$ cat src/rtl/shift_seq_pkg.sv
// Shared encodings for the shifter-operand sequencer: op codes, FSM states,
// datapath width and the immediate-rotate helper.
package shift_seq_pkg;

  localparam int WIDTH = 32;

  typedef enum logic [2:0] {
    OP_LSL   = 3'd0,
    OP_LSR   = 3'd1,
    OP_ASR   = 3'd2,
    OP_ROR   = 3'd3,
    OP_RRX   = 3'd4,
    OP_IMM   = 3'd5,
    OP_PASS6 = 3'd6,
    OP_PASS7 = 3'd7
  } op_e;

  typedef enum logic [1:0] {
    ST_IDLE  = 2'd0,
    ST_SHIFT = 2'd1,
    ST_DONE  = 2'd2
  } state_e;

  // Full 32-bit rotate right, used when an immediate is resolved in one cycle.
  function automatic logic [31:0] ror32(input logic [31:0] v, input logic [4:0] r);
    logic [63:0] dbl;
    dbl = {v, v} >> r;
    return dbl[31:0];
  endfunction

endpackage

$ cat src/rtl/shift_step.sv
// Combinational one-chunk shifter: moves the working value by s (0..4) bits
// for the selected op and reports the last bit shifted out.
module shift_step
  import shift_seq_pkg::*;
#(
  parameter int WIDTH = 32
) (
  input  logic [2:0]       op,
  input  logic [WIDTH-1:0] value,
  input  logic [2:0]       s,
  input  logic             carry_in,
  output logic [WIDTH-1:0] value_out,
  output logic             carry_out
);

  logic [WIDTH:0]        lsl_ext;
  logic [WIDTH:0]        lsr_ext;
  logic signed [WIDTH:0] asr_ext;
  logic [WIDTH-1:0]      ror_val;
  logic [5:0]            ror_left;

  // One guard bit on the shifted-out side captures the carry for free.
  always_comb begin
    lsl_ext   = {1'b0, value} << s;
    lsr_ext   = {value, 1'b0} >> s;
    asr_ext   = $signed({value, 1'b0}) >>> s;
    ror_left  = 6'(WIDTH) - {3'b000, s};
    ror_val   = (value >> s) | (value << ror_left);
    value_out = value;
    carry_out = carry_in;
    if (s != 3'd0) begin
      case (op)
        OP_LSL: begin
          value_out = lsl_ext[WIDTH-1:0];
          carry_out = lsl_ext[WIDTH];
        end
        OP_LSR: begin
          value_out = lsr_ext[WIDTH:1];
          carry_out = lsr_ext[0];
        end
        OP_ASR: begin
          value_out = asr_ext[WIDTH:1];
          carry_out = asr_ext[0];
        end
        OP_ROR, OP_IMM: begin
          value_out = ror_val;
          carry_out = ror_val[WIDTH-1];
        end
        default: ;
      endcase
    end
  end

endmodule

$ cat src/rtl/shift_sequencer.sv
// Multi-cycle shifter-operand controller: runs LSL/LSR/ASR/ROR/RRX/IMM through
// a STEP-bit shift stage. Define SHIFT_SEQ_IMM_FASTPATH_EN to resolve IMM at accept.
module shift_sequencer
  import shift_seq_pkg::*;
#(
  parameter int WIDTH = 32,
  parameter int STEP  = 1
) (
  input  logic             clk,
  input  logic             rst,
  input  logic             req_valid,
  output logic             req_ready,
  input  logic [2:0]       op,
  input  logic [WIDTH-1:0] operand,
  input  logic [7:0]       amount,
  input  logic [11:0]      imm12,
  input  logic             carry_in,
  output logic             resp_valid,
  input  logic             resp_ready,
  output logic [WIDTH-1:0] result,
  output logic             carry_out,
  output logic             busy
);

  localparam logic [5:0] STEP_N = 6'(STEP);
  localparam logic [2:0] STEP_S = 3'(STEP);

  state_e           state, state_nxt;
  logic [2:0]       op_q;
  logic [5:0]       rem_q;
  logic             clr_q;
  logic [WIDTH-1:0] work_q;
  logic             carry_q;

  logic [WIDTH-1:0] acc_work;
  logic             acc_carry;
  logic             acc_clr;
  logic [5:0]       acc_n;

  logic [2:0]       step_s;
  logic             last_step;
  logic [WIDTH-1:0] step_val;
  logic             step_carry;

  function automatic logic [5:0] sat_count(input logic [7:0] a);
    return (a > 8'd32) ? 6'd32 : a[5:0];
  endfunction

  // Accept decode: effective count and preloaded working value/carry.
  always_comb begin
    acc_work  = operand;
    acc_carry = carry_in;
    acc_clr   = 1'b0;
    acc_n     = 6'd0;
    case (op)
      OP_LSL, OP_LSR: begin
        acc_n   = sat_count(amount);
        acc_clr = (amount > 8'd32);
      end
      OP_ASR: acc_n = sat_count(amount);
      OP_ROR: begin
        if (amount != 8'd0) begin
          if (amount[4:0] == 5'd0) acc_carry = operand[WIDTH-1];
          else                     acc_n     = {1'b0, amount[4:0]};
        end
      end
      OP_RRX: begin
        acc_work  = {carry_in, operand[WIDTH-1:1]};
        acc_carry = operand[0];
      end
      OP_IMM: begin
`ifdef SHIFT_SEQ_IMM_FASTPATH_EN
        acc_work  = ror32({24'd0, imm12[7:0]}, {imm12[11:8], 1'b0});
        acc_carry = (imm12[11:8] == 4'd0) ? carry_in : acc_work[WIDTH-1];
`else
        acc_work  = {{(WIDTH-8){1'b0}}, imm12[7:0]};
        acc_n     = {1'b0, imm12[11:8], 1'b0};
`endif
      end
      default: ;
    endcase
  end

  always_comb begin
    step_s    = (rem_q < STEP_N) ? rem_q[2:0] : STEP_S;
    last_step = (rem_q <= STEP_N);
  end

  shift_step #(.WIDTH(WIDTH)) u_step (
    .op        (op_q),
    .value     (work_q),
    .s         (step_s),
    .carry_in  (carry_q),
    .value_out (step_val),
    .carry_out (step_carry)
  );

  always_ff @(posedge clk) begin
    if (rst) state <= ST_IDLE;
    else     state <= state_nxt;
  end

  always_comb begin
    state_nxt = state;
    case (state)
      ST_IDLE:  if (req_valid) state_nxt = (acc_n != 6'd0) ? ST_SHIFT : ST_DONE;
      ST_SHIFT: if (last_step) state_nxt = ST_DONE;
      ST_DONE:  if (resp_ready) state_nxt = ST_IDLE;
      default:  state_nxt = ST_IDLE;
    endcase
  end

  always_comb begin
    req_ready  = (state == ST_IDLE);
    resp_valid = (state == ST_DONE);
    busy       = (state != ST_IDLE);
    result     = work_q;
    carry_out  = carry_q;
  end

  // Datapath: load on accept, one chunk per SHIFT cycle, hold in DONE.
  always_ff @(posedge clk) begin
    if (rst) begin
      op_q    <= 3'd0;
      rem_q   <= 6'd0;
      clr_q   <= 1'b0;
      work_q  <= '0;
      carry_q <= 1'b0;
    end else begin
      case (state)
        ST_IDLE: begin
          if (req_valid) begin
            op_q    <= op;
            rem_q   <= acc_n;
            clr_q   <= acc_clr;
            work_q  <= acc_work;
            carry_q <= acc_carry;
          end
        end
        ST_SHIFT: begin
          work_q  <= step_val;
          rem_q   <= rem_q - {3'b000, step_s};
          // Over-range logical shifts finish as a 32-bit shift with carry forced low.
          carry_q <= (last_step && clr_q) ? 1'b0 : step_carry;
        end
        default: ;
      endcase
    end
  end

endmodule
$ cat config.mk
export PLATFORM = ihp-sg13g2
export DESIGN_NAME = shift_sequencer
export DESIGN_NICKNAME = d
export VERILOG_FILES = /design/src/rtl/shift_seq_pkg.sv /design/src/rtl/shift_step.sv /design/src/rtl/shift_sequencer.sv
export SDC_FILE = /design/constraint.sdc
export NUM_CORES = 1
export LEC_CHECK = 0
export BUFFER_PORTS_ARGS = -buffer_cell sg13g2_buf_4
export CAP_MARGIN = 20
export CORE_ASPECT_RATIO = 1.75
export CORE_MARGIN = 24
export CORE_UTILIZATION = 45
export CTS_CLUSTER_SIZE = 7
export DETAILED_ROUTE_END_ITERATION = 8
export PLACE_DENSITY = 0.68
export SLEW_MARGIN = 10
export SYNTH_ARGS = -nofsm -noshare
export SYNTH_HDL_FRONTEND = slang
export SYNTH_SLANG_ARGS = --single-unit
$ cat constraint.sdc
create_clock -name clk -period 1.65 [get_ports clk]
set_input_delay 0.2475 -clock clk [delete_from_list [all_inputs] [get_ports clk]]
set_output_delay 0.2475 -clock clk [all_outputs]
set_load 0.005 [all_outputs]
$ cat ihp-sg13g2_excerpts/config.mk
# Excerpt of ihp-sg13g2/config.mk
# A value set with ?= is a default, which the design's own settings replace.
export DONT_USE_CELLS += \
sg13g2_lgcp_1 \
sg13g2_sighold \
sg13g2_slgcp_1 \
sg13g2_dfrbp_2
export MIN_ROUTING_LAYER    ?= Metal2
export MAX_ROUTING_LAYER    ?= Metal5
$ cat ihp-sg13g2_excerpts/tech.lef
# Excerpt of ihp-sg13g2/lef/sg13g2_tech.lef
LAYER Metal2
  TYPE ROUTING ;
  DIRECTION VERTICAL ;
  PITCH 0.48 ;
  WIDTH 0.20 ;
END Metal2
LAYER Metal3
  TYPE ROUTING ;
  DIRECTION HORIZONTAL ;
  PITCH 0.42 ;
  WIDTH 0.20 ;
END Metal3
LAYER Metal4
  TYPE ROUTING ;
  DIRECTION VERTICAL ;
  PITCH 0.48 ;
  WIDTH 0.20 ;
END Metal4
LAYER Metal5
  TYPE ROUTING ;
  DIRECTION HORIZONTAL ;
  PITCH 0.42 ;
  WIDTH 0.20 ;
END Metal5
# Excerpt of ihp-sg13g2/lef/sg13g2_stdcell.lef
SITE CoreSite
  CLASS CORE ;
  SIZE 0.48 BY 3.78 ;
END CoreSite
$ cat ihp-sg13g2_excerpts/setRC.tcl
# Excerpt of ihp-sg13g2/setRC.tcl
# Resistance in kohm and capacitance in pF, per um of wire. Final timing uses extracted values instead.
set_layer_rc -layer Metal2 -resistance 2.53519E-03 -capacitance 1.69121E-04
set_layer_rc -layer Metal3 -resistance 1.54329E-03 -capacitance 1.82832E-04
set_layer_rc -layer Metal4 -resistance 6.31424E-04 -capacitance 1.66454E-04
set_layer_rc -layer Metal5 -resistance 6.84051E-04 -capacitance 8.57431E-05
set_wire_rc -signal -resistance 2.07259E-03 -capacitance 1.73072E-04
set_wire_rc -clock -resistance 2.48603E-03 -capacitance 1.44812E-04
$ cat ihp-sg13g2_excerpts/cells.lib
/* Parts of the Liberty data used for synthesis and timing (excerpt, values as in the source).
   Cells: for some kinds of gate, the type with the most total area after synthesis (run 1). It also
   covers part of the worst setup path after synthesis (run 1). Delay tables are given for some arcs
   of that path. Where several tables fit an arc's edges, the slowest sets its delay; tables that
   set no delay on this path are left out. Further tables are examples, with their first few index
   points only. Everything else is left out. */
/* ihp-sg13g2/lib/sg13g2_stdcell_typ_1p20V_25C.lib */
library (sg13g2_stdcell_typ_1p20V_25C) {
  delay_model : table_lookup;
  capacitive_load_unit (1,pf);
  leakage_power_unit : "1pW";
  time_unit : "1ns";
  voltage_unit : "1V";
  input_threshold_pct_fall : 50;
  input_threshold_pct_rise : 50;
  nom_temperature : 25;
  nom_voltage : 1.2;
  output_threshold_pct_fall : 50;
  output_threshold_pct_rise : 50;
  slew_lower_threshold_pct_fall : 20;
  slew_lower_threshold_pct_rise : 20;
  slew_upper_threshold_pct_fall : 80;
  slew_upper_threshold_pct_rise : 80;
  operating_conditions (sg13g2_stdcell_typ_1p20V_25C) {
    process : 1;
    temperature : 25;
    voltage : 1.2;
  }
  lu_table_template (TIMING_DELAY_7x7ds1) {
    variable_1 : input_net_transition;
    variable_2 : total_output_net_capacitance;
  }
  power_lut_template (passive_POWER_7x1ds1) {
    variable_1 : input_transition_time;
  }
  cell (sg13g2_a221oi_1) {
    area : 14.5152;
    cell_leakage_power : 157.856;
    pin (Y) {
      direction : "output";
      function : "!((A1*A2)+(B1*B2)+C1)";
    }
    pin (A1) {
      direction : "input";
      capacitance : 0.00296655;
    }
    pin (A2) {
      direction : "input";
      capacitance : 0.00300247;
    }
    pin (B1) {
      direction : "input";
      capacitance : 0.00292453;
    }
    pin (B2) {
      direction : "input";
      capacitance : 0.00302059;
    }
    pin (C1) {
      direction : "input";
      capacitance : 0.0028559;
    }
  }
  cell (sg13g2_dfrbpq_1) {
    area : 48.9888;
    cell_leakage_power : 510.516;
    pin (Q) {
      direction : "output";
      function : "IQ";
    }
    pin (CLK) {
      direction : "input";
      capacitance : 0.00276968;
      internal_power () {
        rise_power (passive_POWER_7x1ds1) {
          index_1 ("0.0186, 0.0966");
          values ( \
            "0.0110468, 0.0106605" \
          );
        }
      }
    }
    pin (D) {
      direction : "input";
      capacitance : 0.00141962;
    }
    pin (RESET_B) {
      direction : "input";
      capacitance : 0.00508666;
    }
    ff (IQ,IQN) {
      clear : "RESET_B'";
      clocked_on : "CLK";
      next_state : "D";
    }
  }
  cell (sg13g2_mux2_1) {
    area : 18.144;
    pin (X) {
      direction : "output";
      function : "(!S*A0)+(S*A1)";
      timing () {
        related_pin : "S";
        timing_sense : negative_unate;
        timing_type : combinational;
        when : "(A0 * !A1)";
        cell_fall (TIMING_DELAY_7x7ds1) {
          index_1 ("0.0186, 0.0966, 0.174, 0.3294, 0.6408, 1.263, 2.5074");
          index_2 ("0.001, 0.0234, 0.039, 0.0648, 0.108, 0.18, 0.3");
          values ( \
            "0.138607, 0.204684, 0.240811, 0.299048, 0.395457, 0.555442, 0.821987", \
            "0.171992, 0.237997, 0.274246, 0.332492, 0.428918, 0.58914, 0.855724", \
            "0.193266, 0.259153, 0.295551, 0.353757, 0.450214, 0.610351, 0.876965", \
            "0.223782, 0.289763, 0.326061, 0.384371, 0.480781, 0.640974, 0.90745", \
            "0.268417, 0.334422, 0.370815, 0.429111, 0.525507, 0.685743, 0.952196", \
            "0.330238, 0.396961, 0.433315, 0.491585, 0.588106, 0.748273, 1.01484", \
            "0.412935, 0.481315, 0.517845, 0.576458, 0.672935, 0.833431, 1.0999" \
          );
        }
      }
    }
    pin (A0) {
      direction : "input";
      capacitance : 0.00278055;
    }
    pin (A1) {
      direction : "input";
      capacitance : 0.00288461;
    }
    pin (S) {
      direction : "input";
      capacitance : 0.00505031;
    }
  }
  cell (sg13g2_nand2_1) {
    area : 7.2576;
    cell_leakage_power : 81.2456;
    pin (Y) {
      direction : "output";
      function : "!(A*B)";
      timing () {
        related_pin : "A";
        timing_sense : negative_unate;
        timing_type : combinational;
        cell_rise (TIMING_DELAY_7x7ds1) {
          index_1 ("0.0186, 0.0966, 0.174, 0.3294, 0.6408, 1.263, 2.5074");
          index_2 ("0.001, 0.0234, 0.039, 0.0648, 0.108, 0.18, 0.3");
          values ( \
            "0.022718, 0.0868603, 0.130096, 0.20142, 0.320847, 0.520133, 0.85146", \
            "0.0437056, 0.129513, 0.174291, 0.246105, 0.365471, 0.565524, 0.89649", \
            "0.0541793, 0.163308, 0.213434, 0.287968, 0.407899, 0.606988, 0.938816", \
            "0.0673349, 0.215685, 0.278617, 0.36541, 0.493274, 0.695091, 1.0268", \
            "0.0822709, 0.29173, 0.37664, 0.49014, 0.644312, 0.865312, 1.20561", \
            "0.0964593, 0.388683, 0.511224, 0.665425, 0.871485, 1.1448, 1.53076", \
            "0.10454, 0.507495, 0.681373, 0.905076, 1.19194, 1.56387, 2.05647" \
          );
        }
      }
    }
    pin (A) {
      direction : "input";
      capacitance : 0.00288593;
    }
    pin (B) {
      direction : "input";
      capacitance : 0.00297812;
    }
  }
  cell (sg13g2_nor3_1) {
    area : 9.072;
    pin (Y) {
      direction : "output";
      function : "!(A+B+C)";
      timing () {
        related_pin : "C";
        timing_sense : negative_unate;
        timing_type : combinational;
        cell_fall (TIMING_DELAY_7x7ds1) {
          index_1 ("0.0186, 0.0966, 0.174, 0.3294, 0.6408, 1.263, 2.5074");
          index_2 ("0.001, 0.0234, 0.039, 0.0648, 0.108, 0.18, 0.3");
          values ( \
            "0.0238641, 0.073307, 0.106512, 0.161756, 0.253213, 0.406276, 0.661392", \
            "0.0474234, 0.119443, 0.155677, 0.211543, 0.303687, 0.456569, 0.71159", \
            "0.0598103, 0.153787, 0.196343, 0.257812, 0.352501, 0.50582, 0.760773", \
            "0.0751983, 0.2049, 0.259877, 0.334762, 0.441658, 0.601925, 0.857949", \
            "0.0941247, 0.279164, 0.354322, 0.453758, 0.587643, 0.774778, 1.05012", \
            "0.113784, 0.379457, 0.488376, 0.625412, 0.808695, 1.04882, 1.38001", \
            "0.127289, 0.50184, 0.662337, 0.86494, 1.12072, 1.45502, 1.88945" \
          );
        }
      }
    }
    pin (A) {
      direction : "input";
      capacitance : 0.00301098;
    }
    pin (B) {
      direction : "input";
      capacitance : 0.00302226;
    }
    pin (C) {
      direction : "input";
      capacitance : 0.00289876;
    }
  }
  cell (sg13g2_o21ai_1) {
    area : 9.072;
    cell_leakage_power : 126.64;
    pin (Y) {
      direction : "output";
      function : "!((A1+A2)*B1)";
    }
    pin (A1) {
      direction : "input";
      capacitance : 0.00337155;
    }
    pin (A2) {
      direction : "input";
      capacitance : 0.0033406;
    }
    pin (B1) {
      direction : "input";
      capacitance : 0.00320963;
    }
  }
}
[After elaboration in Yosys (flattened, before gate mapping)]
Index checks and enable logic that the tools add are counted.
W data, S select, Z words.
Storage, ports and cells
  flip-flop bits (word level): 45
  bits in latches: 0
  memory bits (writable): 0
  memory bits (read-only): 0
  input bits: 60
  word-level logic and storage cells: 79
  memories kept: 0
Operators by class
  $add $sub $neg: 2
  multipliers: 0
  div/mod/pow operators: 0
  magnitude comparators: 3
  eq/ne operators: 18
  shift-type cells: 5
  multiplexer cells: 26
  bitwise gates (word level): 1
  reductions and logical operators: 18
Operators with widths (count)
  $pmux W32 S2: 2
  $pmux W32 S4: 1
  $mux W32: 2
  $shl A32 B3 Y33: 1
  $shr A33 B3 Y33: 1
  $sshr A33 B3 Y33: 1
  $or A32 B32 Y32: 1
  $shl A32 B6 Y32: 1
  $shr A32 B3 Y32: 1
  $pmux W6 S3: 1
  $eq A3 B2 Y1 const B: 4
  $mux W6: 2
  $pmux W6 S2: 1
  $mux W5: 2
  $eq A3 B3 Y1 const B: 3
  $gt A8 B6 Y1 const B: 1
  $mux W2: 4
  $reduce_and A4 Y1: 2
  $reduce_bool A8 Y1: 1
  $eq A3 B1 Y1 const B: 2
  $le A6 B1 Y1 const B: 1
  $logic_not A3 Y1: 2
  $lt A6 B1 Y1 const B: 1
  $mux W1: 6
  other kinds (23): 29

[Depth between registers and ports, before layout]
Gate-level depths: netlist (run 1).
  depth in word-level cells: 9
  mapped depth: 9
  mapped depth without buffers: 5

[Modules after synthesis]
A second synthesis (run 1) with hierarchy kept.
Second synthesis, totals
  cell total of the unflattened synthesis: 751
  area total of the unflattened synthesis: 10530.1 um^2
Modules (own cells, without submodules)
  shift_sequencer: instances 1, cells an instance 360, area each 5301.3 um^2
  shift_step: instances 1, cells an instance 391, area each 5228.8 um^2

[Worst setup path before layout (run 1)]
Ideal clock, no wire load.
  path kind: register to register
  from: register op_q[1]
  to: register work_q[15], in the netlist result[15]
  arrival: 1.099 ns
  data required time: 1.524 ns
  slack: 0.425 ns
  cell stages (with the launch flop): 10
  path buffers: 4
  period minus slack after synthesis: 1.225 ns
  cells stage by stage: dfrbpq_1 buf_4 nand2b_1 buf_2 nand2_1 buf_2 buf_2 mux2_1 a221oi_1 nor3_1
On the way
  longest elaborated chain between the ends: 5
  elaborated cells between the ends (all ways): 11
RTL lines
  from (decl): line shift_sequencer.sv:29  | logic [2:0] op_q;
  from (signal assigned): line shift_sequencer.sv:133  | op_q <= op;
  $eq A3 B2 Y1 or $eq A3 B3 Y1 (tied branches): line shift_step.sv:32  | case (op)
  $reduce_or A2 Y1: line shift_step.sv:32
  $pmux W32 S4: line shift_step.sv:32
  $mux W32: line shift_step.sv:31  | if (s != 3'd0) begin
  $pmux W32 S2: line shift_sequencer.sv:130  | case (state)
  to (signal assigned): line shift_sequencer.sv:136  | work_q <= acc_work;
  to (signal assigned): line shift_sequencer.sv:141  | work_q <= step_val;
  to (decl): line shift_sequencer.sv:32  | logic [WIDTH-1:0] work_q;
Several ways; a longest one is shown, not always the timed one. The select of a mux whose other input is x is not followed.
A chain may end at the register's enable or synchronous reset.

[Final worst setup path (run 1)]
  from: register state[0]
  to: register work_q[10], in the netlist result[10]
On the way
  longest elaborated chain between the ends: 3
  elaborated cells between the ends (all ways): 8
RTL lines
  from (decl): line shift_sequencer.sv:28  | state_e state, state_nxt;
  from (signal assigned): line shift_sequencer.sv:100  | else state <= state_nxt;
  $eq A2 B1 Y1 or $logic_not A2 Y1 (tied branches): line shift_sequencer.sv:130
  $ne A5 B1 Y1 (no source line), or another cell as far along
  $reduce_and A4 Y1 (no source line)
Several ways; a longest one is shown, not always the timed one.

[Use of the excerpt's cells after synthesis (run 1)]
Instances and area
  dfrbpq_1: count 45, area of all instances 2204.5 um^2
  a221oi_1: count 40, area of all instances 580.6 um^2
  o21ai_1: count 58, area of all instances 526.2 um^2
  nand2_1: count 71, area of all instances 515.3 um^2
  mux2_1: count 28, area of all instances 508.0 um^2
  nor3_1: count 27, area of all instances 244.9 um^2
  types not in the excerpt (22): count 232, area of all instances 2037.2 um^2
  total: count 501, area of all instances 6616.7 um^2

[Slew, load and delay along the worst setup path after synthesis (run 1)]
Ideal clock, no wire load.
Start of the path
  path kind: register to register
  clock arrival at the launching flip-flop: 0.0000 ns
Arc by arc
  dfrbpq_1: pins CLK->Q, edges rise->fall, input slew 0.0000 ns, load 0.0036 pF, arc delay 0.1515 ns, output arrival 0.1515 ns
  buf_4: pins A->X, edges fall->fall, input slew 0.0218 ns, load 0.0214 pF, arc delay 0.0781 ns, output arrival 0.2297 ns
  nand2b_1: pins A_N->Y, edges fall->fall, input slew 0.0313 ns, load 0.0055 pF, arc delay 0.0872 ns, output arrival 0.3169 ns
  buf_2: pins A->X, edges fall->fall, input slew 0.0522 ns, load 0.0290 pF, arc delay 0.1146 ns, output arrival 0.4315 ns
  nand2_1: pins A->Y, edges fall->rise, input slew 0.0568 ns, load 0.0027 pF, arc delay 0.0386 ns, output arrival 0.4700 ns
  buf_2: pins A->X, edges rise->rise, input slew 0.0311 ns, load 0.0269 pF, arc delay 0.1018 ns, output arrival 0.5719 ns
  buf_2: pins A->X, edges rise->rise, input slew 0.0656 ns, load 0.0488 pF, arc delay 0.1522 ns, output arrival 0.7241 ns
  mux2_1: pins S->X, edges rise->fall, input slew 0.1084 ns, load 0.0030 pF, arc delay 0.1810 ns, output arrival 0.9051 ns
  a221oi_1: pins A2->Y, edges fall->rise, input slew 0.0358 ns, load 0.0030 pF, arc delay 0.1429 ns, output arrival 1.0480 ns
  nor3_1: pins C->Y, edges rise->fall, input slew 0.1104 ns, load 0.0014 pF, arc delay 0.0511 ns, output arrival 1.0991 ns
At the end point
  arrival: 1.0991 ns
  data required time: 1.5244 ns
  slack: 0.4253 ns

==> metrics.cfg, run 1 <==
[power_and_ir_drop]
p_per_area_nw_per_um2=397
ir_drop_v=0.00517
power_leakage_nw=392
p_total_w=0.00342

[synthesis]
synthCells=501
ys_ff_latch=45
synth_top_area_share_pct=33.3
synth.area.top_cells=dfrbpq_1 33%, a221oi_1 8.8%, o21ai_1 8.0%, nand2_1 7.8%, mux2_1 7.7%
yosysWarnings=1
synth_cell_types=28
yosysSeqAreaShare_pct=33.3
synth_flop_cell=dfrbpq_1
syn_avg_cell_area_um2=13.2
synth_top_area_cell=dfrbpq_1
netlist_area_um2=6620
yosysMostFrequentCell=nand2_1
synth_common_cells=71 x nand2_1, 58 x o21ai_1, 45 x dfrbpq_1

[floorplanning]
initial_core_util_pct=46.8
io_pins=96
fp.dieArea_um2=29100
taps=0
core-area_um2=14100
die_w_um=140
num_rows=41
die_y_um=208

[setup_path]
path_cells=nand2b_1, a221oi_1, or2_1, buf_1, nor2_1, nor3_1
worstSetupEndpointType=register
start_kind=register
cpPeakStageDelay_ns=0.24
cp_max_fo=8
slowest_stage=a221oi_1
critical_path_class=register to register
crit_arrival_ns=1.48
crit_required_ns=1.68

[timing]
finalCriticalPeriod_ns=1.45
fin_hold_ws_ns=0.245
skew_ns=0.00414
drv_fanout=0
tightest_slew_ns=0.418
setup_viol=0
setup_tns_ns=0
period_share_pct=87.9
finalHoldViolCount=0
rsz0062_at_grt=false
relSlewSlack_pct=83.3
final_max_slew_viol_count=0
fmax_mhz=689

[clocking]
cts_made_buffers=9
ctsHoldBuffers=0
path_clk_slew_ns=0.03
clock_latency_ns=0.18
cts_resized=0
postCtsSetupBuffers=0
cts_max_level=3
cts_tree=done
cts_sinks=45
cts_buffer_depth=2
cts_root_buf=buf_8

[global_routing]
first_global_vias=3983
gr-usage-all-layers_pct=8.92
antenna_found_initial=0
grt_pass1_wl_mm=28.2
grt_overflow=0
grt_start_max_net_pins=9

[cells_and_area]
num-nets-final=719
drive_gt1_share_pct=18.2
layout.cells.non_filler=660
diodes=0
fillCellCount=810
postLayoutCellArea_um2=8610
syn_to_final_growth_pct=30.1

[detailed_routing]
viasPerCell=6.37
drt-initial-drc-count=376
first_pass_iters=4
drc=0
wl_per_cell_um=28.4
drtAntennaViolNets=0
vias=4204
routed_wl_mm=18.7

[job]
drv_cap=0

[placement]
globalplace.congestion=0.561
port_buffers=95
placed_area_um2=8380
dp_hpwl_mm=15.6
placed_cells=648

[status]
status=finished, final reports clean

[worst_hold_path]
hold_class=primary input to register

stage by stage:
stage	util [%]	setup WS [ns]
2_1_floorplan	-	0.425
3_3_place_gp	59.3	0.158
3_5_place_dp	59.3	0.190
6_report	60.9	0.199
4_1_cts	60.9	0.200
5_1_grt	60.9	0.0669
final timing paths:
| path | startpoint | to | slack (ns) | cells past startpoint |
|---|---|---|---|---|
| worst max-delay path | state[0] | result[10] | 0.20 | 6 |
| worst min-delay path | rst | rem_q[0] | 0.25 | 2 |
| worst max register to register | state[0] | result[10] | 0.20 | 6 |
| worst min register to register | rem_q[5] | rem_q[5] | 0.34 | 2 |
worst max-delay path, delay by kind of cell (launching register included):
family / cells / cell delay, ns
and+or+nand+nor: 4 / 0.62
AOI/OAI and AO/OA: 1 / 0.24
DFF: 1 / 0.23
buffers and inverters: 1 / 0.21
area by class of cell:
class | instances | area [um2] | share of cell area, %
Multi-Input combinational cell | 380 | 3810 | 44.3
Tie cell | 45 | 327 | 3.79
Timing Repair Buffer | 157 | 1920 | 22.3
Inverter | 21 | 114 | 1.33
Clock inverter | 3 | 16.3 | 0.190
Clock buffer | 9 | 212 | 2.47
Sequential cell | 45 | 2200 | 25.6
layout by cell type (no fill, tap or decap), drive strengths merged:
| cell type | count |
|---|---|
| buf | 166 |
| nand2 | 71 |
| o21ai | 58 |
| dfrbpq | 45 |
| tiehi | 45 |
| nor2 | 45 |
| a221oi | 40 |
| a21oi | 36 |
| nor3 | 29 |
| mux2 | 28 |
| inv | 24 |
| nand3 | 16 |
| a22oi | 10 |
| and2 | 9 |
| nand2b | 8 |
| or2 | 5 |
| nand3b | 5 |
| nor4 | 5 |
| nor2b | 4 |
| nand4 | 4 |
| or3 | 4 |
| a21o | 2 |
| or4 | 1 |
state kept, by name (all words and copies together), names as in the netlist:
register and cells:
carry_out 1, clr_q 1, state 2, rem_q 6
result 32, op_q 3
cells by family (layout without fill, tap and decap cells):
group                  Yosys count  in the layout  synth area share [%]
and+or+nand+nor                206            206                  26.2
AOI/OAI and AO/OA              146            146                  23.7
buffers and inverters           75            190                  8.99
DFF                             45             45                  33.3
muxes                           28             28                  7.68
other                            1             45                 0.110
layer usage:
layer / track usage [%] / wire, um / vias to the layer above
Metal1: - / - / 2099
Metal2: 25.2 / 9900 / 1913
Metal3: 11.6 / 7490 / 192
Metal4: 0.680 / 1330 / 0
Metal5: 0 / 0 / -
power by group:
| part | switching (W) | internal [W] |
|---|---|---|
| clock network | 0.000301 | 0.000406 |
| logic | 0.000485 | 0.000468 |
| registers | 0.000108 | 0.00165 |
| total | 0.000894 | 0.00252 |
Power figures use the tool's default switching activity.
==> run 2, diff against run 1 <==
--- a/config.mk
+++ b/config.mk
@@ -9,10 +9,9 @@
 export CAP_MARGIN = 20
 export CORE_ASPECT_RATIO = 1.75
 export CORE_MARGIN = 24
-export CORE_UTILIZATION = 45
+export CORE_UTILIZATION = 40
 export CTS_CLUSTER_SIZE = 7
 export DETAILED_ROUTE_END_ITERATION = 8
-export PLACE_DENSITY = 0.68
 export SLEW_MARGIN = 10
 export SYNTH_ARGS = -nofsm -noshare
 export SYNTH_HDL_FRONTEND = slang
==> run 2 against run 1 <==
Net effect:
- clock skew hardly changed
- clock power is 0.8% lower
- sequential power hardly changed
- combinational power is 0.8% lower
- largest cell class unchanged
- largest power group unchanged
==> metrics.cfg, run 2 (synthesis gave the netlist of run 1 again) <==
[timing]
relSlewSlack_pct=84.4
fmax_mhz=684
final_max_slew_viol_count=0
period_share_pct=88.7
finalCriticalPeriod_ns=1.46
rsz0062_at_grt=false
drv_fanout=0
finalHoldViolCount=0
skew_ns=0.00416
fin_ws_ns=0.187
tightest_slew_ns=0.392
fin_hold_ws_ns=0.224
setup_viol=0
setup_tns_ns=0

[setup_path]
worstSetupEndpointType=register
r2r_slack_ns=0.19
rr_worst_depth=7
r2r_end=result[6]
critPathTopFamily=simple AND/OR/NAND/NOR gates
crit_arrival_ns=1.48
cp_max_fo=7
cpPeakStageDelay_ns=0.23
critical_path_class=register to register
rr_startpoint=rem_q[3]
crit_required_ns=1.67
worstSetupEndpoint=result[6]
crit_start=rem_q[3]
crit_cells=7
path_buf_inv=2
cpMostUsedCell=buf_1
start_kind=register
path_cells=nor3_2, buf_1, nand2_1, buf_1, nor2_1, o21ai_1, a221oi_1
slowest_stage=dfrbpq_1

[power_and_ir_drop]
comb_power_share_pct=27.8
power_switching_share_pct=26.3
intPower_w=0.00251
pwr-share-seq_pct=51.6
power_frac_clock_pct=20.6
power_leakage_nw=511
power.net_switching_w=0.000894
p_per_area_nw_per_um2=397
ir_drop_v=0.00814

[worst_hold_path]
hold_class=primary input to register
holdPathStages=2

[clocking]
postCtsSetupBuffers=0
clock_latency_ns=0.18
cts_max_level=3
cts_resized=0
cts_tree=done
cts_root_buf=buf_8
path_clk_slew_ns=0.03
cts_made_buffers=9
cts_buffer_depth=2
cts_sinks=45
ctsHoldBuffers=0

[cells_and_area]
syn_to_final_growth_pct=29.6
final_util_pct=53.2
diodes=0
layout_common_cells=97 x buf_4, 71 x nand2_1, 58 x o21ai_1, 53 x buf_1
drive_gt1_share_pct=17.9
largest_reg_flops=32
layout_commonest_cell=buf_4
fillCellCount=1000
layout.cells.non_filler=661
num-nets-final=720

[global_routing]
grt_overflow=0
grt_start_max_net_pins=9
grt_pass1_wl_mm=28.8
gr-usage-all-layers_pct=8.17
antenna_found_initial=0
first_global_vias=4051

[detailed_routing]
metal3WireLength_mm=7.95
routed_wl_mm=18.8
metal4_wirelength_um=885
drc=0
wl_metal2_mm=9.98
first_pass_iters=4
wl_per_cell_um=28.5
drtAntennaViolNets=0
vias=4292
drt-initial-drc-count=323
viasPerCell=6.49

[placement]
placed_cells=649
post-place-ws_ns=0.155
dp_hpwl_mm=15.8
globalplace.congestion=0.570
port_buffers=95

[floorplanning]
io_pins=96
die_w_um=145
taps=0
fp.dieArea_um2=31700
core-area_um2=16100
num_rows=44
die_y_um=218
initial_core_util_pct=41.0

[status]
status=finished, final reports clean

[job]
drv_cap=0

-- run 2: cell count changes in the layout (fill, tap and decap cells not counted) --
cell | previous run | this run
buf_4 | 95 | 97
buf_8 | 14 | 11
buf_1 | 50 | 53
buf_2 | 7 | 6
-- run 2: worst reg2reg max path: cells and delay by family, from the launching register on --
family / cells / stage delay (ns)
buffers and inverters: 2 / 0.33
flip-flops: 1 / 0.23
AO/OA/AOI/OAI: 2 / 0.27
AND/OR/NAND/NOR: 3 / 0.47
-- run 2: per-layer routing --
layer   GRT usage (%)  part of all wire (%)
Metal5              0                     0
Metal4          0.330                   4.7
Metal3           11.6                    42
Metal2           22.1                    53
-- run 2: layout make-up --
| type | count | area (um2) | share of cell area, % |
|---|---|---|---|
| flip-flops and latches | 45 | 2200 | 25.7 |
| multi-input cells | 380 | 3810 | 44.4 |
| tie cells | 45 | 327 | 3.81 |
| inverters | 21 | 114 | 1.33 |
| repair buffers | 158 | 1890 | 22.1 |
| clock buffers | 9 | 212 | 2.47 |
| clock inverters | 3 | 16.3 | 0.190 |
-- run 2: per-stage QoR --
stage                     cell area, um2  power [W]
after CTS                           8580    0.00342
after detailed placement            8350    0.00271
after global routing                8580    0.00357
after floorplan                     6940    0.00230
final                               8580    0.00341
after global placement              8350    0.00270
-- run 2: power by group through the flow --
stage	combinational [W]	sequential (W)	clock, W
floorplan	0.000577	0.00172	0
global placement	0.000931	0.00177	0
detailed placement	0.000940	0.00177	0
CTS	0.000945	0.00176	0.000717
global route	0.00104	0.00177	0.000751
finish	0.000946	0.00176	0.000702
-- run 2: worst min-delay path by stage --
stage / start / endpoint / slack, ns
6_report: rst / op_q[1] / 0.22
5_1_grt: rst / op_q[0] / 0.22
4_1_cts: rst / op_q[0] / 0.21
3_5_place_dp: state[0] / state[0] / 0.33
3_3_place_gp: state[0] / state[0] / 0.32
2_1_floorplan: carry_out / carry_out / 0.29
